Note: the PDK is modified. The flow below ran on IHP SG13G2 with a modified .lib file, in which the cells' delays, pin capacitances and power were randomly rescaled. The results are therefore not those of the original IHP SG13G2. The other PDK files (.lef, .gds, wire RC) are unchanged.

--- src/rtl/am_ask_envelope.sv ---
// am_ask_envelope
// AM/ASK envelope demodulator. Accepted samples are rectified (|x| or x*x
// scaled back to IN_W bits), averaged over a 2^AVG_LOG2 boxcar, decimated
// by DEC and sliced into an ASK bit with hysteresis.
//
// Ports:
//   clk, rst        sample clock (rising edge), async active-high reset
//   d_in, in_valid  signed input sample and its qualifier
//   mode            0 = absolute value, 1 = scaled square
//   clear           synchronous flush request
//   thr_hi, thr_lo  slicer set / clear thresholds (unsigned, thr_lo < thr_hi)
//   env_out         envelope (unsigned), held between emits
//   env_valid       one-cycle strobe qualifying env_out
//   bit_out         sliced ASK bit
//   filled          high while the averager window is full (RUN)
//
// Pipeline: edge 1 rectifies, edge 2 updates the running sum / FSM,
// edge 3 registers the outputs, so results appear three cycles after the
// sample was presented.
module am_ask_envelope #(
  parameter int IN_W     = 8,
  parameter int AVG_LOG2 = 4,
  parameter int DEC      = 1
) (
  input  logic                   clk,
  input  logic                   rst,
  input  logic signed [IN_W-1:0] d_in,
  input  logic                   in_valid,
  input  logic                   mode,
  input  logic                   clear,
  input  logic        [IN_W-1:0] thr_hi,
  input  logic        [IN_W-1:0] thr_lo,
  output logic        [IN_W-1:0] env_out,
  output logic                   env_valid,
  output logic                   bit_out,
  output logic                   filled
);

  localparam int N  = 1 << AVG_LOG2;
  localparam int SW = IN_W + AVG_LOG2;
  localparam logic [7:0]          DEC_M1   = 8'(DEC - 1);
  localparam logic [AVG_LOG2-1:0] FILL_END = AVG_LOG2'(N - 1);

  typedef enum logic {FILL = 1'b0, RUN = 1'b1} state_t;

  // Both modes map the full signed range onto 0..2^(IN_W-1).
  function automatic logic [IN_W-1:0] rectify(input logic signed [IN_W-1:0] x,
                                              input logic sq);
    logic [IN_W-1:0]   ux;
    logic [IN_W-1:0]   mag;
    logic [2*IN_W-2:0] p;
    ux  = x;
    mag = ux[IN_W-1] ? (IN_W'(0) - ux) : ux;
    p   = (2*IN_W-1)'(mag) * (2*IN_W-1)'(mag);
    if (sq) return IN_W'(p >> (IN_W - 1));
    else    return mag;
  endfunction

  logic                mode_q;
  logic                flush;
  logic                v1;
  logic [IN_W-1:0]     r1;
  logic [IN_W-1:0]     buf_mem [N];
  logic [AVG_LOG2-1:0] wp;
  logic [AVG_LOG2-1:0] fill_cnt;
  logic [7:0]          dec_cnt;
  logic [SW-1:0]       sum;
  logic [SW-1:0]       sum_next;
  logic [IN_W-1:0]     oldest;
  logic [IN_W-1:0]     avg;
  logic                emit;
  state_t              state;

  // A mode change invalidates everything already averaged.
  assign flush  = clear | (mode != mode_q);
  assign oldest = buf_mem[wp];
  assign avg    = IN_W'(sum >> AVG_LOG2);

  // In RUN the oldest entry leaves the window as the new one enters.
  always_comb begin
    sum_next = sum + SW'(r1);
    if (state == RUN) sum_next = sum_next - SW'(oldest);
    else              sum_next = sum_next;
  end

  // Stage 1: rectify accepted samples; a flush drops the one in flight.
  always_ff @(posedge clk or posedge rst) begin
    if (rst) begin
      mode_q <= 1'b0;
      v1     <= 1'b0;
      r1     <= '0;
    end else begin
      mode_q <= mode;
      v1     <= in_valid & ~flush;
      if (in_valid && !flush) r1 <= rectify(d_in, mode_q);
    end
  end

  // Window storage; never cleared, FILL overwrites it before it is read.
  always_ff @(posedge clk) begin
    if (v1 && !flush) buf_mem[wp] <= r1;
  end

  // Stage 2: running sum, fill/run FSM and decimation counter.
  always_ff @(posedge clk or posedge rst) begin
    if (rst) begin
      state    <= FILL;
      sum      <= '0;
      wp       <= '0;
      fill_cnt <= '0;
      dec_cnt  <= 8'd0;
      emit     <= 1'b0;
    end else if (flush) begin
      state    <= FILL;
      sum      <= '0;
      wp       <= '0;
      fill_cnt <= '0;
      dec_cnt  <= 8'd0;
      emit     <= 1'b0;
    end else begin
      emit <= 1'b0;
      if (v1) begin
        sum <= sum_next;
        wp  <= wp + AVG_LOG2'(1);
        case (state)
          FILL: begin
            fill_cnt <= fill_cnt + AVG_LOG2'(1);
            if (fill_cnt == FILL_END) begin
              state   <= RUN;
              emit    <= 1'b1;
              dec_cnt <= DEC_M1;
            end
          end
          RUN: begin
            if (dec_cnt == 8'd0) begin
              emit    <= 1'b1;
              dec_cnt <= DEC_M1;
            end else begin
              dec_cnt <= dec_cnt - 8'd1;
            end
          end
          default: state <= FILL;
        endcase
      end
    end
  end

  // Stage 3: registered outputs and hysteresis slicer.
  always_ff @(posedge clk or posedge rst) begin
    if (rst) begin
      env_out   <= '0;
      env_valid <= 1'b0;
      bit_out   <= 1'b0;
      filled    <= 1'b0;
    end else begin
      env_valid <= emit;
      filled    <= (state == RUN);
      if (emit) begin
        env_out <= avg;
        if (avg >= thr_hi)      bit_out <= 1'b1;
        else if (avg <= thr_lo) bit_out <= 1'b0;
      end
    end
  end

endmodule

--- config.mk ---
export PLATFORM = ihp-sg13g2
export DESIGN_NAME = am_ask_envelope
export DESIGN_NICKNAME = d
export VERILOG_FILES = /design/src/rtl/am_ask_envelope.sv
export SDC_FILE = /design/constraint.sdc
export NUM_CORES = 1
export LEC_CHECK = 0
export ABC_AREA = 1
export BUFFER_PORTS_ARGS = -buffer_cell sg13g2_buf_2
export CAP_MARGIN = 5
export CELL_PAD_IN_SITES_DETAIL_PLACEMENT = 0
export CELL_PAD_IN_SITES_GLOBAL_PLACEMENT = 1
export CORE_AREA = 18 18 239 242
export DETAILED_ROUTE_END_ITERATION = 10
export DIE_AREA = 0 0 257 260
export LIB_FILES = /design/modified/sg13g2_stdcell_typ_1p20V_25C.lib
export PLACE_DENSITY_LB_ADDON = 0.05
export SETUP_SLACK_MARGIN = 0.3
export SLEW_MARGIN = 20
export SYNTH_ARGS = -nofsm -noshare
export SYNTH_HDL_FRONTEND = slang
export SYNTH_SLANG_ARGS = --single-unit
--- constraint.sdc ---
create_clock -name clk -period 5.75 [get_ports clk]
set_clock_uncertainty 0.15 [all_clocks]
set_input_delay 1.15 -clock clk [delete_from_list [all_inputs] [get_ports clk]]
set_output_delay 1.15 -clock clk [all_outputs]
set_load 0.05 [all_outputs]
--- ihp-sg13g2_excerpts/config.mk ---
# Excerpt of ihp-sg13g2/config.mk
# A value set with ?= is a default, which the design's own settings replace.
export DONT_USE_CELLS += \
sg13g2_lgcp_1 \
sg13g2_sighold \
sg13g2_slgcp_1 \
sg13g2_dfrbp_2
export IO_PLACER_V ?= Metal2
export IO_PLACER_H ?= Metal3
export MIN_ROUTING_LAYER    ?= Metal2
export MAX_ROUTING_LAYER    ?= Metal5
--- ihp-sg13g2_excerpts/tech.lef ---
# Excerpt of ihp-sg13g2/lef/sg13g2_tech.lef
LAYER Metal1
  TYPE ROUTING ;
  DIRECTION HORIZONTAL ;
  PITCH 0.42 ;
  WIDTH 0.16 ;
END Metal1
LAYER Metal2
  TYPE ROUTING ;
  DIRECTION VERTICAL ;
  PITCH 0.48 ;
  WIDTH 0.20 ;
END Metal2
LAYER Metal3
  TYPE ROUTING ;
  DIRECTION HORIZONTAL ;
  PITCH 0.42 ;
  WIDTH 0.20 ;
END Metal3
LAYER Metal4
  TYPE ROUTING ;
  DIRECTION VERTICAL ;
  PITCH 0.48 ;
  WIDTH 0.20 ;
END Metal4
LAYER Metal5
  TYPE ROUTING ;
  DIRECTION HORIZONTAL ;
  PITCH 0.42 ;
  WIDTH 0.20 ;
END Metal5
# Excerpt of ihp-sg13g2/lef/sg13g2_stdcell.lef
SITE CoreSite
  CLASS CORE ;
  SIZE 0.48 BY 3.78 ;
END CoreSite
--- ihp-sg13g2_excerpts/setRC.tcl ---
# Excerpt of ihp-sg13g2/setRC.tcl
# kohm/um and pF/um, for estimates until the routed wires are extracted.
set_layer_rc -layer Metal2 -resistance 2.53519E-03 -capacitance 1.69121E-04
set_layer_rc -layer Metal3 -resistance 1.54329E-03 -capacitance 1.82832E-04
set_layer_rc -layer Metal4 -resistance 6.31424E-04 -capacitance 1.66454E-04
set_layer_rc -layer Metal5 -resistance 6.84051E-04 -capacitance 8.57431E-05
set_wire_rc -signal -resistance 2.07259E-03 -capacitance 1.73072E-04
set_wire_rc -clock -resistance 2.48603E-03 -capacitance 1.44812E-04
--- ihp-sg13g2_excerpts/modified/cells.lib ---
/* modified .lib: these are not the original PDK's values */
/* An excerpt, not the whole library; the values are the modified ones that the flow read. Cells:
   for some kinds of gate, the type with the most instances after synthesis of the first run. Some
   cells of the worst setup path after synthesis of the first run are included. Some of that path's
   arcs have their delay table, with only the index points near the path's slews and loads. Where
   several tables fit an arc's edges, the slowest sets its delay; tables that set no delay on this
   path are left out. The other tables are samples, cut to their first index points. Everything else
   is left out. */
/* /design/modified/sg13g2_stdcell_typ_1p20V_25C.lib (modified) */
library (sg13g2_stdcell_typ_1p20V_25C) {
  delay_model : table_lookup;
  capacitive_load_unit (1,pf);
  leakage_power_unit : "1pW";
  time_unit : "1ns";
  voltage_unit : "1V";
  nom_voltage : 1.2;
  power_lut_template (POWER_7x7ds1) {
    variable_1 : input_transition_time;
    variable_2 : total_output_net_capacitance;
  }
  lu_table_template (TIMING_DELAY_7x7ds1) {
    variable_1 : input_net_transition;
    variable_2 : total_output_net_capacitance;
  }
  power_lut_template (passive_POWER_7x1ds1) {
    variable_1 : input_transition_time;
  }
  cell (sg13g2_a21oi_1) {
    area : 9.072;
    cell_leakage_power : 193.466;
    pin (Y) {
      direction : "output";
      function : "!((A1*A2)+B1)";
      max_capacitance : 0.3;
    }
    pin (A1) {
      direction : "input";
      capacitance : 0.00235086;
    }
    pin (A2) {
      direction : "input";
      capacitance : 0.0023786;
    }
    pin (B1) {
      direction : "input";
      capacitance : 0.00224507;
    }
  }
  cell (sg13g2_a21oi_2) {
    area : 14.5152;
    pin (Y) {
      direction : "output";
      function : "!((A1*A2)+B1)";
      max_capacitance : 0.6;
      timing () {
        related_pin : "B1";
        timing_sense : negative_unate;
        timing_type : combinational;
        when : "(A1 * !A2)";
        cell_rise (TIMING_DELAY_7x7ds1) {
          index_1 ("0.0186, 0.0966");
          index_2 ("0.001, 0.0468");
          values ( \
            "0.0381892, 0.168338", \
            "0.0627516, 0.201812" \
          );
        }
      }
    }
    pin (A1) {
      direction : "input";
      capacitance : 0.00453417;
    }
    pin (A2) {
      direction : "input";
      capacitance : 0.00474262;
    }
    pin (B1) {
      direction : "input";
      capacitance : 0.00439929;
    }
  }
  cell (sg13g2_and2_1) {
    area : 9.072;
    cell_leakage_power : 152.747;
    pin (X) {
      direction : "output";
      function : "(A*B)";
      max_capacitance : 0.3;
      timing () {
        related_pin : "B";
        timing_sense : positive_unate;
        timing_type : combinational;
        cell_fall (TIMING_DELAY_7x7ds1) {
          index_1 ("0.0186, 0.0966, 0.174");
          index_2 ("0.001, 0.0234, 0.039");
          values ( \
            "0.0522281, 0.10027, 0.130065", \
            "0.082761, 0.131764, 0.161682", \
            "0.102733, 0.152882, 0.182901" \
          );
        }
      }
    }
    pin (A) {
      direction : "input";
      capacitance : 0.00177979;
    }
    pin (B) {
      direction : "input";
      capacitance : 0.00177528;
    }
  }
  cell (sg13g2_buf_1) {
    area : 7.2576;
    cell_leakage_power : 182.023;
    pin (X) {
      direction : "output";
      function : "A";
      max_capacitance : 0.3;
    }
    pin (A) {
      direction : "input";
      capacitance : 0.00174281;
    }
  }
  cell (sg13g2_buf_8) {
    area : 23.5872;
    pin (X) {
      direction : "output";
      function : "A";
      max_capacitance : 2.4;
      timing () {
        related_pin : "A";
        timing_sense : positive_unate;
        timing_type : combinational;
        cell_fall (TIMING_DELAY_7x7ds1) {
          index_1 ("0.0186, 0.0966");
          index_2 ("0.001, 0.1872, 0.312");
          values ( \
            "0.0523239, 0.106725, 0.136371", \
            "0.0831643, 0.138569, 0.168265" \
          );
        }
      }
    }
    pin (A) {
      direction : "input";
      capacitance : 0.00659565;
    }
  }
  cell (sg13g2_dfrbpq_1) {
    area : 48.9888;
    cell_leakage_power : 510.516;
    pin (Q) {
      direction : "output";
      function : "IQ";
      max_capacitance : 0.3;
      timing () {
        related_pin : "CLK";
        timing_sense : non_unate;
        timing_type : rising_edge;
        cell_rise (TIMING_DELAY_7x7ds1) {
          index_1 ("0.0186, 0.0966");
          index_2 ("0.001, 0.0234");
          values ( \
            "0.159438, 0.225987", \
            "0.197761, 0.264896" \
          );
        }
      }
    }
    pin (CLK) {
      direction : "input";
      capacitance : 0.00288047;
      internal_power () {
        rise_power (passive_POWER_7x1ds1) {
          index_1 ("0.0186, 0.0966, 0.174");
          values ( \
            "0.00872697, 0.0084218, 0.00844265" \
          );
        }
      }
    }
    pin (D) {
      direction : "input";
      capacitance : 0.0014764;
    }
    pin (RESET_B) {
      direction : "input";
      capacitance : 0.00529013;
    }
    ff (IQ,IQN) {
      clear : "RESET_B'";
      clocked_on : "CLK";
      next_state : "D";
    }
  }
  cell (sg13g2_inv_1) {
    area : 5.4432;
    cell_leakage_power : 55.4428;
    pin (Y) {
      direction : "output";
      function : "!(A)";
      max_capacitance : 0.3;
    }
    pin (A) {
      direction : "input";
      capacitance : 0.00200722;
    }
  }
  cell (sg13g2_inv_2) {
    area : 7.2576;
    pin (Y) {
      direction : "output";
      function : "!(A)";
      max_capacitance : 0.6;
      timing () {
        related_pin : "A";
        timing_sense : negative_unate;
        timing_type : combinational;
        cell_fall (TIMING_DELAY_7x7ds1) {
          index_1 ("0.0186, 0.0966, 0.174");
          index_2 ("0.001, 0.0468");
          values ( \
            "0.0171298, 0.0709502", \
            "0.0338759, 0.116077", \
            "0.0425326, 0.149678" \
          );
        }
      }
    }
    pin (A) {
      direction : "input";
      capacitance : 0.00397242;
    }
  }
  cell (sg13g2_nand2_1) {
    area : 7.2576;
    cell_leakage_power : 124.306;
    pin (Y) {
      direction : "output";
      function : "!(A*B)";
      max_capacitance : 0.3;
      timing () {
        related_pin : "A";
        timing_sense : negative_unate;
        timing_type : combinational;
        cell_rise (TIMING_DELAY_7x7ds1) {
          index_1 ("0.0186, 0.0966");
          index_2 ("0.001, 0.0234, 0.039");
          values ( \
            "0.0222636, 0.0851231, 0.127494", \
            "0.0428315, 0.126923, 0.170805" \
          );
        }
      }
      internal_power () {
        related_pin : "B";
        rise_power (POWER_7x7ds1) {
          index_1 ("0.0186, 0.0966");
          index_2 ("0.001, 0.0234");
          values ( \
            "0.00214833, 0.00231082", \
            "0.00198032, 0.00216089" \
          );
        }
      }
    }
    pin (A) {
      direction : "input";
      capacitance : 0.00239532;
    }
    pin (B) {
      direction : "input";
      capacitance : 0.00247184;
    }
  }
  cell (sg13g2_nor2_1) {
    area : 7.2576;
    cell_leakage_power : 113.605;
    pin (Y) {
      direction : "output";
      function : "!(A+B)";
      max_capacitance : 0.3;
    }
    pin (A) {
      direction : "input";
      capacitance : 0.00231092;
    }
    pin (B) {
      direction : "input";
      capacitance : 0.00221849;
    }
  }
  cell (sg13g2_nor3_2) {
    area : 16.3296;
    pin (Y) {
      direction : "output";
      function : "!(A+B+C)";
      max_capacitance : 0.6;
      timing () {
        related_pin : "B";
        timing_sense : negative_unate;
        timing_type : combinational;
        cell_rise (TIMING_DELAY_7x7ds1) {
          index_1 ("0.0186, 0.0966");
          index_2 ("0.001, 0.0468, 0.078");
          values ( \
            "0.0724612, 0.301722, 0.455442", \
            "0.0999528, 0.334307, 0.488634" \
          );
        }
      }
    }
    pin (A) {
      direction : "input";
      capacitance : 0.00437736;
    }
    pin (B) {
      direction : "input";
      capacitance : 0.00437137;
    }
    pin (C) {
      direction : "input";
      capacitance : 0.00423461;
    }
  }
  cell (sg13g2_o21ai_1) {
    area : 9.072;
    cell_leakage_power : 184.894;
    pin (Y) {
      direction : "output";
      function : "!((A1+A2)*B1)";
      max_capacitance : 0.3;
      timing () {
        related_pin : "A1";
        timing_sense : negative_unate;
        timing_type : combinational;
        cell_rise (TIMING_DELAY_7x7ds1) {
          index_1 ("0.0186, 0.0966, 0.174");
          index_2 ("0.001, 0.0234");
          values ( \
            "0.0808782, 0.270589", \
            "0.115371, 0.309799", \
            "0.1378, 0.343356" \
          );
        }
      }
      internal_power () {
        related_pin : "B1";
        rise_power (POWER_7x7ds1) {
          index_1 ("0.0186, 0.0966");
          index_2 ("0.001, 0.0234");
          values ( \
            "0.00207137, 0.00269951", \
            "0.00188378, 0.00241082" \
          );
        }
      }
    }
    pin (A1) {
      direction : "input";
      capacitance : 0.00232637;
    }
    pin (A2) {
      direction : "input";
      capacitance : 0.00230501;
    }
    pin (B1) {
      direction : "input";
      capacitance : 0.00221464;
    }
  }
  cell (sg13g2_or4_1) {
    area : 14.5152;
    cell_leakage_power : 125.35;
    pin (X) {
      direction : "output";
      function : "(A+B+C+D)";
      max_capacitance : 0.3;
      timing () {
        related_pin : "A";
        timing_sense : positive_unate;
        timing_type : combinational;
        cell_rise (TIMING_DELAY_7x7ds1) {
          index_1 ("0.0186, 0.0966");
          index_2 ("0.001, 0.0234, 0.039");
          values ( \
            "0.062146, 0.126216, 0.166866", \
            "0.10178, 0.165709, 0.206373" \
          );
        }
      }
    }
    pin (A) {
      direction : "input";
      capacitance : 0.00212204;
    }
    pin (B) {
      direction : "input";
      capacitance : 0.00204766;
    }
    pin (C) {
      direction : "input";
      capacitance : 0.0020208;
    }
    pin (D) {
      direction : "input";
      capacitance : 0.00195348;
    }
  }
  cell (sg13g2_tiehi) {
    area : 7.2576;
    cell_leakage_power : 98.7124;
    pin (L_HI) {
      direction : "output";
      function : "1";
    }
  }
  cell (sg13g2_xnor2_1) {
    area : 14.5152;
    cell_leakage_power : 346.685;
    pin (Y) {
      direction : "output";
      function : "!(A^B)";
      max_capacitance : 0.3;
      timing () {
        related_pin : "B";
        timing_sense : positive_unate;
        timing_type : combinational;
        when : "A";
        cell_fall (TIMING_DELAY_7x7ds1) {
          index_1 ("0.0186, 0.0966, 0.174");
          index_2 ("0.001, 0.0234");
          values ( \
            "0.0805727, 0.182773", \
            "0.116433, 0.221336", \
            "0.139718, 0.245916" \
          );
        }
      }
    }
    pin (A) {
      direction : "input";
      capacitance : 0.00590288;
    }
    pin (B) {
      direction : "input";
      capacitance : 0.00534273;
    }
  }
}
Results with the modified .lib:
Yosys cells after proc, flatten, opt, wreduce, memory -nomap -nowiden
Memories as Yosys holds them, arrays and structs flattened. Index checks and enable logic that the tools add are counted. Widths: inputs -> output; s select.

Bits in registers: 51. RAM bits: 128. Input bits: 29. Output and inout bits: 11. Word-level logic and storage cells: 67. Memories kept: 1.

$add $sub $neg: 6. $mul: 1. $lt $le $gt $ge: 2. Eq/ne operators: 4. Mux-type cells: 27. Bitwise logic cells: 4. Reduce and logical (&&, ||, !) cells: 9.

Memory list: buf_mem (depth 16, bits a word 8, rd ports 1, clocked after Yosys merged registers in 0, write ports 1, RTL line 63) `logic [IN_W-1:0] buf_mem [N];`.

Operators by type and width (count): $mux 8 (6); $mux 12 (3); $mux 4 (5); $pmux 8 s2 (1); $mul 8x8->15 (1); $add 12x8->12 (1); $sub 12x8->12 (1); $mux 1 (11); $add 4x1->4 const B (2); $ge 8x8->1 (1); $le 8x8->1 (1); $logic_not 8->1 (1); $sub 1x8->8 const A (1); $sub 8x1->8 const B (1); $reduce_and 2->1 (3); $eq 4x4->1 const B (1); $reduce_bool 2->1 (2); $ne 3x3->1 const B (1); $logic_and 1x1->1 (2); $ne 2x2->1 const B (1); $not 1->1 (2); $pmux 1 s2 (1); $and 1x1->1 (1); $logic_not 1->1 (1); other kinds (2) (2).

Longest topological paths before layout
Gate-level depths: netlist of the first run.

Depth after elaboration: 6. Depth in mapped cells: 30. Gate-level depth less buffers: 27.

Least setup slack after synthesis of the first run
OpenSTA, ideal clock, no wires.

Path kind: input to register. From: input d_in[0]. To: register r1[4]. Setup time: 0.120 ns. Arrival time: 2.704 ns. Data required time: 5.480 ns. Path slack: 2.776 ns. Stages on the path: 23. Path buffers: 2. Path through: buf_16 -> nor3_2 -> nand2b_1 -> xnor2_1 -> nand2_2 -> xnor2_1 -> xnor2_1 -> a21oi_2 -> inv_2 -> nand2_2 -> inv_1 -> a21oi_2 -> nand3_1 -> and2_1 -> buf_8 -> nand2_2 -> nand2_2 -> nand2_2 -> nand2_2 -> nand2_1 -> nand3_1 -> nand2_1 -> nand2_2.

Cells in the longest elaborated chain, start to end: 4.

Ends and longest elaborated chain: from (decl) (RTL line 27) `input logic signed [IN_W-1:0] d_in,`; $sub 1x8->8 (RTL line 53) `mag = ux[IN_W-1] ? (IN_W'(0) - ux) : ux;`; $mux 8 (*) (RTL line 53); $mul 8x8->15 (RTL line 54) `p = (2*IN_W-1)'(mag) * (2*IN_W-1)'(mag);`; $mux 8 (*) (RTL line 55) `if (sq) return IN_W'(p >> (IN_W - 1));`; to (signal assigned) (RTL line 95) `if (in_valid && !flush) r1 <= rectify(d_in, mode_q);`; to (decl) (RTL line 62) `logic [IN_W-1:0] r1;`.

Mark *: on every way between the ends. The rest lies on a longest branch, timed or not. A chain may end at the register's enable or synchronous reset.

Worst setup path after layout of the first run
From: input d_in[1]. To: register r1[2].

Same word-level chain as after synthesis.

Use of the excerpt's cells after synthesis of the first run
Cells by type: nand2_1 (count 276, area of all instances 2003.1 um^2); o21ai_1 (count 186, area of all instances 1687.4 um^2); dfrbpq_1 (count 179, area of all instances 8769.0 um^2); inv_1 (count 154, area of all instances 838.3 um^2); nor2_1 (count 123, area of all instances 892.7 um^2); a21oi_1 (count 108, area of all instances 979.8 um^2); buf_1 (count 53, area of all instances 384.7 um^2); xnor2_1 (count 18, area of all instances 261.3 um^2); a21oi_2 (count 7, area of all instances 101.6 um^2); and2_1 (count 7, area of all instances 63.5 um^2); inv_2 (count 5, area of all instances 36.3 um^2); buf_8 (count 4, area of all instances 94.3 um^2); or4_1 (count 2, area of all instances 29.0 um^2); nor3_2 (count 1, area of all instances 16.3 um^2); tiehi (count 1, area of all instances 7.3 um^2); other types (22) (count 192, area of all instances 2062.7 um^2); all cells (count 1316, area of all instances 18227.2 um^2).

Slew, load and delay along the worst setup path after synthesis of the first run
OpenSTA, ideal clock, no wires.

Path kind: input to register. Arrival at the input port: 1.1500 ns.

Arc by arc: buf_16 (arc A to X, transitions fall to fall, input transition 0.0000 ns, load 0.0269 pF, cell delay 0.0489 ns); nor3_2 (arc B to Y, transitions fall to rise, input transition 0.0170 ns, load 0.0067 pF, cell delay 0.1005 ns); nand2b_1 (arc A_N to Y, transitions rise to rise, input transition 0.0875 ns, load 0.0054 pF, cell delay 0.0925 ns); xnor2_1 (arc B to Y, transitions rise to rise, input transition 0.0358 ns, load 0.0165 pF, cell delay 0.1642 ns); nand2_2 (arc A to Y, transitions rise to fall, input transition 0.1857 ns, load 0.0118 pF, cell delay 0.0947 ns); xnor2_1 (arc B to Y, transitions fall to fall, input transition 0.0722 ns, load 0.0077 pF, cell delay 0.1363 ns); xnor2_1 (arc B to Y, transitions fall to fall, input transition 0.0782 ns, load 0.0089 pF, cell delay 0.1446 ns); a21oi_2 (arc A2 to Y, transitions fall to rise, input transition 0.0826 ns, load 0.0088 pF, cell delay 0.0924 ns); inv_2 (arc A to Y, transitions rise to fall, input transition 0.0644 ns, load 0.0046 pF, cell delay 0.0324 ns); nand2_2 (arc A to Y, transitions fall to rise, input transition 0.0211 ns, load 0.0116 pF, cell delay 0.0358 ns); inv_1 (arc A to Y, transitions rise to fall, input transition 0.0399 ns, load 0.0043 pF, cell delay 0.0337 ns); a21oi_2 (arc B1 to Y, transitions fall to rise, input transition 0.0236 ns, load 0.0046 pF, cell delay 0.0501 ns); nand3_1 (arc C to Y, transitions rise to fall, input transition 0.0450 ns, load 0.0041 pF, cell delay 0.0832 ns); and2_1 (arc B to X, transitions fall to fall, input transition 0.0617 ns, load 0.0065 pF, cell delay 0.0810 ns); buf_8 (arc A to X, transitions fall to fall, input transition 0.0274 ns, load 0.0135 pF, cell delay 0.0595 ns); nand2_2 (arc B to Y, transitions fall to rise, input transition 0.0175 ns, load 0.0047 pF, cell delay 0.0290 ns); nand2_2 (arc A to Y, transitions rise to fall, input transition 0.0251 ns, load 0.0091 pF, cell delay 0.0467 ns); nand2_2 (arc A to Y, transitions fall to rise, input transition 0.0402 ns, load 0.0071 pF, cell delay 0.0346 ns); nand2_2 (arc A to Y, transitions rise to fall, input transition 0.0286 ns, load 0.0047 pF, cell delay 0.0381 ns); nand2_1 (arc A to Y, transitions fall to rise, input transition 0.0283 ns, load 0.0024 pF, cell delay 0.0290 ns); nand3_1 (arc A to Y, transitions rise to fall, input transition 0.0236 ns, load 0.0024 pF, cell delay 0.0528 ns); nand2_1 (arc A to Y, transitions fall to rise, input transition 0.0460 ns, load 0.0047 pF, cell delay 0.0412 ns); nand2_2 (arc A to Y, transitions rise to fall, input transition 0.0360 ns, load 0.0015 pF, cell delay 0.0329 ns).

Arrival time: 2.7040 ns. Data required time: 5.4796 ns. Path slack: 2.7756 ns.

Results with the modified .lib:
==> flow_summary.ini, run 1 <==
[status]
outcome = finished with violations
violations = fanout limit

[floorplanning]
n_tap_cell = 0
die_area_sq_mm = 0.0668
start_util = 0.371
pin_count = 40
rows = 59
core_area_sq_mm = 0.0491
die_x_um = 257
die_height_um = 260

[routing]
routed_via_density = 5.49
drt-initial-drc-count = 287
wl_per_cell_um = 23.2
metal2_length_um = 18400
route.metal3.wl_um = 17200
ant_nets = 0
drcViolationCount = 0
metal4_length_um = 448
dr.pass1.iters = 7
wl_um = 36100
num_vias = 8538

[place]
place_inst = 1494
pre_cts_ws_ns = 2.32
gp_congestion = 0.466
portBuffers = 39
dp_hpwl_um = 28200

[power_and_ir_drop]
peakVddDrop_mv = 9.20
powerDensity_mw_per_mm2 = 138
seq_power_share = 0.483
switching_share = 0.255
pwr-share-comb = 0.169
power_frac_clock = 0.349
total_power_mw = 2.92
intPower_mw = 2.17
power.switching_uw = 744
power.leakage_nw = 3010

[cells_and_area]
drive_gt1_frac = 0.101
final_cell_count_no_fill = 1556
diodes = 0
nets = 1574
fillers = 3175
area_delta_synth_final_pct = 16.0

[cts]
cts_buffers = 49
cts_buffer_depth = 3
cts_setup_buffers = 0
cts_hold_buf = 0
cts_max_level = 5
clock_latency_ns = 0.28
path_clk_slew_ns = 0.02
cts_tree = done
root_buffer = buf_8
cts_sinks = 179
cts.repair.resized = 0

[min_path]
min_path_cells = 0
min-delay-start = emit$_DFF_PP0_
holdPathEnd = env_valid$_DFF_PP0_
hp-class = reg -> reg

[setup_path]
rrSetupSlack_ns = 2.94
end_kind = flip-flop
r2r_end = sum[10]$_DFFE_PP0P_
required_ns = 5.74
path_class = in -> reg
startpoint_type = input pin
reg2reg_from = wp[0]$_DFFE_PP0P_
crit_fanout = 8
rr_worst_depth = 21
cp.arrival_ns = 3.11

[yosys]
yosysSeqAreaShare = 0.481
ys_warn_count = 1
synth_compound_area_frac = 0.167
synthSimpleGateAreaFrac = 0.243
ys_seq_elements = 179
synth_xor_xnor_area_share = 0.0231
synth_area_per_cell_sq_um = 13.9
synthFlopType = dfrbpq_1
synth_top_cells_by_count = nand2_1 (276), o21ai_1 (186), dfrbpq_1 (179)
yosysTopAreaCellShare = 0.481
synth_area_leaders = dfrbpq_1 (48%), nand2_1 (11%), o21ai_1 (9.3%), a21oi_1 (5.4%), nor2_1 (4.9%)
syn_area_sq_mm = 0.0182
synth_cells = 1316
synth_comb_area_leader = simple AND/OR/NAND/NOR gates
synth_cell_types = 37
synth_mux_area_frac = 0
synth_most_common_cell = nand2_1
synth_top_area_cell = dfrbpq_1

[sta]
final_max_slew_viol_count = 0
max-slew-margin-rel = 0.842
drv_fanout = 1
timing.fmax_mhz = 320
setup_ws_ns = 2.63
tightest_slew_ns = 0.396
finalHoldViolations = 0
fin_setup_tns_ns = 0
rsz0062_at_grt = false
timing.final.crit_share = 0.543
finalSetupViolCount = 0
min_period_ns = 3.12

[global_route]
grt_use_total = 0.0736
grt_pass1_wl_um = 57900
grt-ovfl-total = 0
grt_max_degree = 17
antenna_found_initial = 0
grt_pass1_vias = 9069

[flow_run]
cap_violations = 0
[layout by cell type, fill, tap and decap left out, types with 11 or more instances in the layout]
master / synthesis / layout
xor2_1: 11 / 11
buf_4: 3 / 13
tiehi: 1 / 128
nand2b_1: 21 / 21
buf_8: 4 / 33
buf_2: 8 / 39
buf_1: 53 / 81
o21ai_1: 186 / 186
dfrbpq_1: 179 / 179
a221oi_1: 12 / 12
buf_16: 1 / 16
xnor2_1: 18 / 18
nor2_1: 123 / 123
inv_1: 154 / 154
nand2_1: 276 / 276
a21oi_1: 108 / 108
nand3_1: 55 / 55
nand2_2: 32 / 32
[how the worst max path moves through the flow]
stage                 start                 to  slack (ns)
floorplan           d_in[0]  r1[4]$_DFFE_PP0P_        2.78
global placement    d_in[0]  r1[4]$_DFFE_PP0P_        2.33
detailed placement  d_in[0]  r1[2]$_DFFE_PP0P_        2.32
CTS                 d_in[0]  r1[2]$_DFFE_PP0P_        2.60
global route        d_in[7]  r1[0]$_DFFE_PP0P_        2.30
finish              d_in[1]  r1[2]$_DFFE_PP0P_        2.63
[power by group through the flow]
stage               Clock (mW)  Sequential (mW)  Combinational (mW)
finish                    1.02             1.41               0.492
global route              1.09             1.42               0.576
global placement             0             1.42               0.499
floorplan                    0             1.40               0.366
CTS                       1.04             1.41               0.504
detailed placement           0             1.42               0.502
[metal layers]
metal   vias to the layer above  track usage  part of all wire
Metal1                     4720            -                 -
Metal2                     3735        0.167              0.51
Metal3                       81        0.130              0.48
Metal4                        2            0             0.012
Metal5                        -            0           0.00039
[per-stage QoR]
step                hold WS (ns)  instance area, sq um   util
CTS                        0.120                 21100  0.430
global route               0.135                 21100  0.430
floorplan                 0.0435                 19100      -
global placement           0.109                 19500  0.396
finish                     0.110                 21100  0.430
detailed placement         0.113                 19500  0.396
[logic make-up (layout without fill, tap and decap cells)]
family | after synthesis | count (layout)
other cells | 1 | 128
compound gates | 322 | 322
xor+xnor | 29 | 29
buf+inv | 231 | 344
simple gates | 554 | 554
flops | 179 | 179
[registers in the layout (all words and copies together), names as in the netlist]
signal,flops
mode_q,1
sum,12
emit,1
wp,4
env_out,8
filled,1
state,1
v1,1
env_valid,1
buf_mem,128
r1,8
dec_cnt,8
fill_cnt,4
bit_out,1
[worst max-delay path: stages]
cell	delay [ns]
buf_2	0.06
nor3_2	0.13
nand4_1	0.20
nand2_2	0.06
nand2_2	0.04
nand2_2	0.03
buf_1	0.15
nand2_2	0.11
nand2_2	0.05
nand4_1	0.19
nand2_2	0.08
nand2_2	0.05
nand2_1	0.04
nand2_2	0.08
a21oi_2	0.08
nand3_1	0.10
and2_1	0.11
nand2_2	0.04
nand2_2	0.06
o21ai_1	0.16
nand2_1	0.08
o21ai_1	0.05
[cell type report]
class | instances | area (sq um) | share of cell area
flip-flops and latches | 179 | 8770 | 0.415
inverters | 162 | 907 | 0.0429
tie cells | 128 | 929 | 0.0439
multi-input cells | 905 | 7900 | 0.374
repair buffers | 120 | 942 | 0.0445
clock buffers | 62 | 1690 | 0.0801
Note: power is estimated with default switching activity, not from simulation.
==> run 2: changes to the inputs <==
==> constraint.sdc (replaced) <==
create_clock -name clk -period 2.9 [get_ports clk]
set_clock_uncertainty 0.15 [all_clocks]
set_input_delay 0.58 -clock clk [delete_from_list [all_inputs] [get_ports clk]]
set_output_delay 0.58 -clock clk [all_outputs]
set_load 0.05 [all_outputs]
Results with the modified .lib:
==> flow_summary.ini, run 2 (synthesis gave the netlist of run 1 again) <==
[cts]
cts_max_level = 5
cts_tree = done
cts_buffer_depth = 3
cts_buffers = 49
cts_sinks = 179
root_buffer = buf_8
cts_hold_buf = 0
path_clk_slew_ns = 0.02
clock_latency_ns = 0.28

[setup_path]
startpoint_type = input pin
cp.arrival_ns = 2.40
rr_worst_depth = 23
path_class = in -> reg
rrSetupSlack_ns = 0.55
reg2reg_from = wp[1]$_DFFE_PP0P_
end_kind = flip-flop
crit_fanout = 8
r2r_end = sum[9]$_DFFE_PP0P_
required_ns = 2.90

[min_path]
holdPathEnd = env_valid$_DFF_PP0_
hp-class = reg -> reg
min-delay-start = emit$_DFF_PP0_
min_path_cells = 0

[routing]
ant_nets = 0
metal4_length_um = 452
routed_via_density = 5.45
num_vias = 8650
route.metal3.wl_um = 17200
drcViolationCount = 0
drt-initial-drc-count = 320
metal2_length_um = 18600
wl_um = 36200
wl_per_cell_um = 22.8
dr.pass1.iters = 4

[cells_and_area]
diodes = 0
layout_commonest_cell = nand2_1
top_regs = buf_mem: 128 flops, sum: 12 flops
nets = 1604
utilization = 0.436
mostFrequentLayoutCells = nand2_1 (274), o21ai_1 (186), dfrbpq_1 (178)
multiInputGateArea_sq_mm = 0.00792
regMostFlops = buf_mem
drive_gt1_frac = 0.110
area_delta_synth_final_pct = 17.4
final_cell_count_no_fill = 1586
fillers = 3130
ff_latch_area_sq_mm = 0.00877
largest_reg_flops = 128

[sta]
max-slew-margin-rel = 0.844
finalHoldViolations = 0
rsz0062_at_grt = false
whs_ns = 0.102
drv_fanout = 1
finalSetupViolCount = 0
timing.fmax_mhz = 416
min_period_ns = 2.40
timing.final.crit_share = 0.828
fin_setup_tns_ns = 0
tightest_slew_ns = 0.392
final_max_slew_viol_count = 0

[power_and_ir_drop]
intPower_mw = 4.33
peakVddDrop_mv = 6.06
seq_power_share = 0.481
power.switching_mw = 1.48
switching_share = 0.255
power.leakage_nw = 3000
powerDensity_mw_per_mm2 = 271
pwr-share-comb = 0.174
power_frac_clock = 0.345

[floorplanning]
n_tap_cell = 0
rows = 59
die_height_um = 260
start_util = 0.371
die_x_um = 257
pin_count = 40
core_area_sq_mm = 0.0491
die_area_sq_mm = 0.0668

[status]
violations = fanout limit
outcome = finished with violations

[global_route]
grt_pass1_wl_um = 56000
busiest_layer = Metal2
use_metal3 = 0.126
grt-ovfl-total = 0
metal2_usage = 0.163
grt_use_total = 0.0714
grt_max_degree = 17
antenna_found_initial = 0
grt_pass1_vias = 8867
use_metal4 = 0

[place]
dp_hpwl_um = 28200
place_inst = 1503
portBuffers = 39
gp_congestion = 0.465

[flow_run]
cap_violations = 0
## run 2: worst max-delay path by stage
stage	startpoint	endpoint	slack, ns
after global placement	d_in[0]	r1[2]$_DFFE_PP0P_	0.1
after global routing	d_in[0]	r1[2]$_DFFE_PP0P_	0.25
after CTS	wp[0]$_DFFE_PP0P_	sum[9]$_DFFE_PP0P_	0.35
final	d_in[0]	r1[3]$_DFFE_PP0P_	0.50
after detailed placement	d_in[0]	r1[2]$_DFFE_PP0P_	0.13
after floorplan	d_in[0]	r1[4]$_DFFE_PP0P_	0.50
## run 2: repair_timing
action	in CTS	in global routing
gates resized for setup	0	9
setup buffers	0	21
setup endpoints to repair	0	13
## run 2: critical path: stages
cell and delay (ns):
buf_2 0.05, buf_2 0.09, nor2_2 0.08, nand4_1 0.15
nand2_1 0.07, nand2_1 0.06, a21oi_2 0.12, xnor2_1 0.16
xnor2_1 0.18, a21oi_2 0.10, inv_2 0.03, nand2_2 0.06
nand3_1 0.05, nand3_1 0.13, a21oi_2 0.11, nor2b_2 0.05
nand2b_2 0.12, nand3_1 0.04, nand3_1 0.08, nand2_2 0.04
nand2_2 0.03
## run 2: final cells by class
cell class                      instances  area share
Clock buffer                           62      0.0791
Inverter                              162      0.0424
Multi-Input combinational cell        905       0.370
Sequential cell                       179       0.410
Tie cell                              128      0.0434
Timing Repair Buffer                  150      0.0551
## run 2: power by group through the flow
stage | Sequential (mW) | Clock [mW] | Combinational [mW]
finish | 2.79 | 2.01 | 1.01
global route | 2.81 | 2.16 | 1.16
floorplan | 2.77 | 0 | 0.726
CTS | 2.80 | 2.05 | 1.00
global placement | 2.81 | 0 | 0.988
detailed placement | 2.81 | 0 | 0.996
## run 2: routing by layer
layer,vias to the layer above,share of wire
Metal1,4780,-
Metal2,3799,0.51
Metal3,71,0.47
Metal4,0,0.012
Metal5,-,0
## run 2: metrics by stage
step                      worst slack [ns]  instance area, sq um  power [mW]
after global placement              0.0978                 19500        3.80
final                                0.499                 21400        5.81
after CTS                            0.353                 21200        5.85
after detailed placement             0.130                 19500        3.81
after global routing                 0.248                 21400        6.13
after floorplan                      0.496                 19100        3.50
==> run 3: changes to the inputs <==
==> constraint.sdc (replaced) <==
create_clock -name clk -period 2.1 [get_ports clk]
set_clock_uncertainty 0.15 [all_clocks]
set_input_delay 0.42 -clock clk [delete_from_list [all_inputs] [get_ports clk]]
set_output_delay 0.42 -clock clk [all_outputs]
set_load 0.05 [all_outputs]
Results with the modified .lib:
==> flow_summary.ini, run 3 (synthesis gave the netlist of run 1 again) <==
[place]
portBuffers = 39
dp_hpwl_um = 28900
gp_congestion = 0.464
place_inst = 1633

[power_and_ir_drop]
switching_share = 0.256
intPower_mw = 6.22
seq_power_share = 0.458
peakVddDrop_mv = 14.2
powerDensity_mw_per_mm2 = 365
power.leakage_nw = 2850
power.switching_mw = 2.14
total_power_mw = 8.36
power_frac_clock = 0.330
pwr-share-comb = 0.212

[flow_run]
cap_violations = 0

[setup_path]
crit_fanout = 6
critical_path.slowest_cell = or4_1
end_kind = flip-flop
startpoint_type = flip-flop
crit_family = simple AND/OR/NAND/NOR gates
required_ns = 2.10
path_class = reg -> reg
crit_chain = inv_2 -> nor2_2 -> buf_8 -> buf_1 -> buf_1 -> a221oi_1 -> nor2_1 -> or4_1 -> xnor2_1 -> nand2_2 -> nand2_2 -> nand2_2 -> nand2_2 -> nand2_2 -> nand3_1 -> buf_1 -> nand3_1 -> buf_2 -> a21oi_2 -> o21ai_1 -> nand2_1
cp_common_cell = nand2_2
cp.arrival_ns = 2.14
slowest_delay_ns = 0.23
path_buf_inv = 6

[cells_and_area]
layout_commonest_cell = nand2_1
diodes = 0
utilization = 0.466
mostFrequentLayoutCells = nand2_1 (244), buf_1 (225), o21ai_1 (186)
area_delta_synth_final_pct = 25.6
final_cell_count_no_fill = 1739
largest_reg_flops = 128
fillers = 3138
drive_gt1_frac = 0.148
regMostFlops = buf_mem
nets = 1757
top_regs = buf_mem: 128 flops, sum: 12 flops

[min_path]
hp-class = in -> reg

[sta]
final_max_slew_viol_count = 0
drv_fanout = 1
setup_ws_ns = -0.0444
min_period_ns = 2.14
max-slew-margin-rel = 0.882
rsz0062_at_grt = true
timing.fmax_mhz = 466
timing.final.crit_share = 1.02
whs_ns = 0.0909
finalSetupViolCount = 11
tightest_slew_ns = 0.296
fin_setup_tns_ns = -0.215
finalHoldViolations = 0

[cts]
cts_buffer_depth = 3
cts_sinks = 179
root_buffer = buf_8
cts_hold_buf = 0
clock_latency_ns = 0.27
path_clk_slew_ns = 0.02
cts_tree = done
cts_max_level = 5
cts_buffers = 49

[routing]
num_vias = 9127
routed_via_density = 5.25
wl_per_cell_um = 21.0
ant_nets = 0
wl_um = 36600
dr.pass1.iters = 5
drcViolationCount = 0
drt-initial-drc-count = 310

[floorplanning]
start_util = 0.371
rows = 59
n_tap_cell = 0
die_height_um = 260
core_area_sq_mm = 0.0491
die_x_um = 257
die_area_sq_mm = 0.0668
pin_count = 40

[global_route]
grt_use_total = 0.0733
grt_pass1_wl_um = 57900
grt-ovfl-total = 0
grt_pass1_vias = 9383
antenna_found_initial = 0
grt_max_degree = 17

[status]
violations = fanout limit, setup timing
outcome = finished with violations
==> run 3: area by class of cell <==
type / count / area, sq um / area share
clock buffer: 62 / 1690 / 0.0740
multi-input combinational: 905 / 8100 / 0.354
inverter: 162 / 922 / 0.0403
timing repair buffer: 303 / 2470 / 0.108
sequential: 179 / 8780 / 0.383
tie: 128 / 929 / 0.0406
==> run 3: worst register-to-register path, delay by kind of cell (launching register included) <==
kind / cells / stage delay [ns]
xor+xnor: 1 / 0.16
buf+inv: 6 / 0.38
flops: 1 / 0.20
compound gates: 3 / 0.34
simple gates: 11 / 0.79
==> run 3: worst paths after layout <==
check / slack [ns] / to / cells past startpoint / startpoint
worst max-delay path: -0.04 / sum[7]$_DFFE_PP0P_ / 21 / wp[1]$_DFFE_PP0P_
worst min-delay path: 0.09 / mode_q$_DFF_PP0_ / 1 / mode
worst max register to register: -0.04 / sum[7]$_DFFE_PP0P_ / 21 / wp[1]$_DFFE_PP0P_
worst min register to register: 0.11 / env_valid$_DFF_PP0_ / 0 / emit$_DFF_PP0_
max in group asynchronous: 1.12 / r1[2]$_DFFE_PP0P_ / 4 / rst
min in group asynchronous: 0.32 / filled$_DFF_PP0_ / 2 / rst
==> run 3: metal layers <==
layer / up-vias / wire [um] / share of wire / track usage
Metal3: 65 / 17000 / 0.46 / 0.127
Metal1: 5097 / - / - / -
Metal5: - / 69 / 0.0019 / 0
Metal4: 4 / 251 / 0.0069 / 0
Metal2: 3961 / 19300 / 0.53 / 0.170
==> run 3: what timing repair did <==
item                                   4_1_cts  5_1_grt
pin swaps                                   50       26
gates resized for setup                     47       15
setup buffers                               39        5
setup endpoints to repair                   40       91
endpoints found under the hold margin        0        0
==> run 3: stage by stage <==
| stage | cell area [sq um] | setup slack [ns] |
|---|---|---|
| 5_1_grt | 22900 | -0.231 |
| 3_3_place_gp | 20600 | -0.267 |
| 4_1_cts | 22800 | -0.0331 |
| 2_1_floorplan | 19200 | -0.128 |
| 6_report | 22900 | -0.0444 |
| 3_5_place_dp | 20600 | -0.307 |
==> run 3: power groups by stage <==
stage                     Combinational [mW]  Clock (mW)  Sequential (mW)
after floorplan                         1.03           0             3.83
after global placement                  1.58           0             3.85
after detailed placement                1.60           0             3.86
after CTS                               1.74        2.82             3.83
after global routing                    2.01        2.97             3.85
final                                   1.77        2.76             3.83
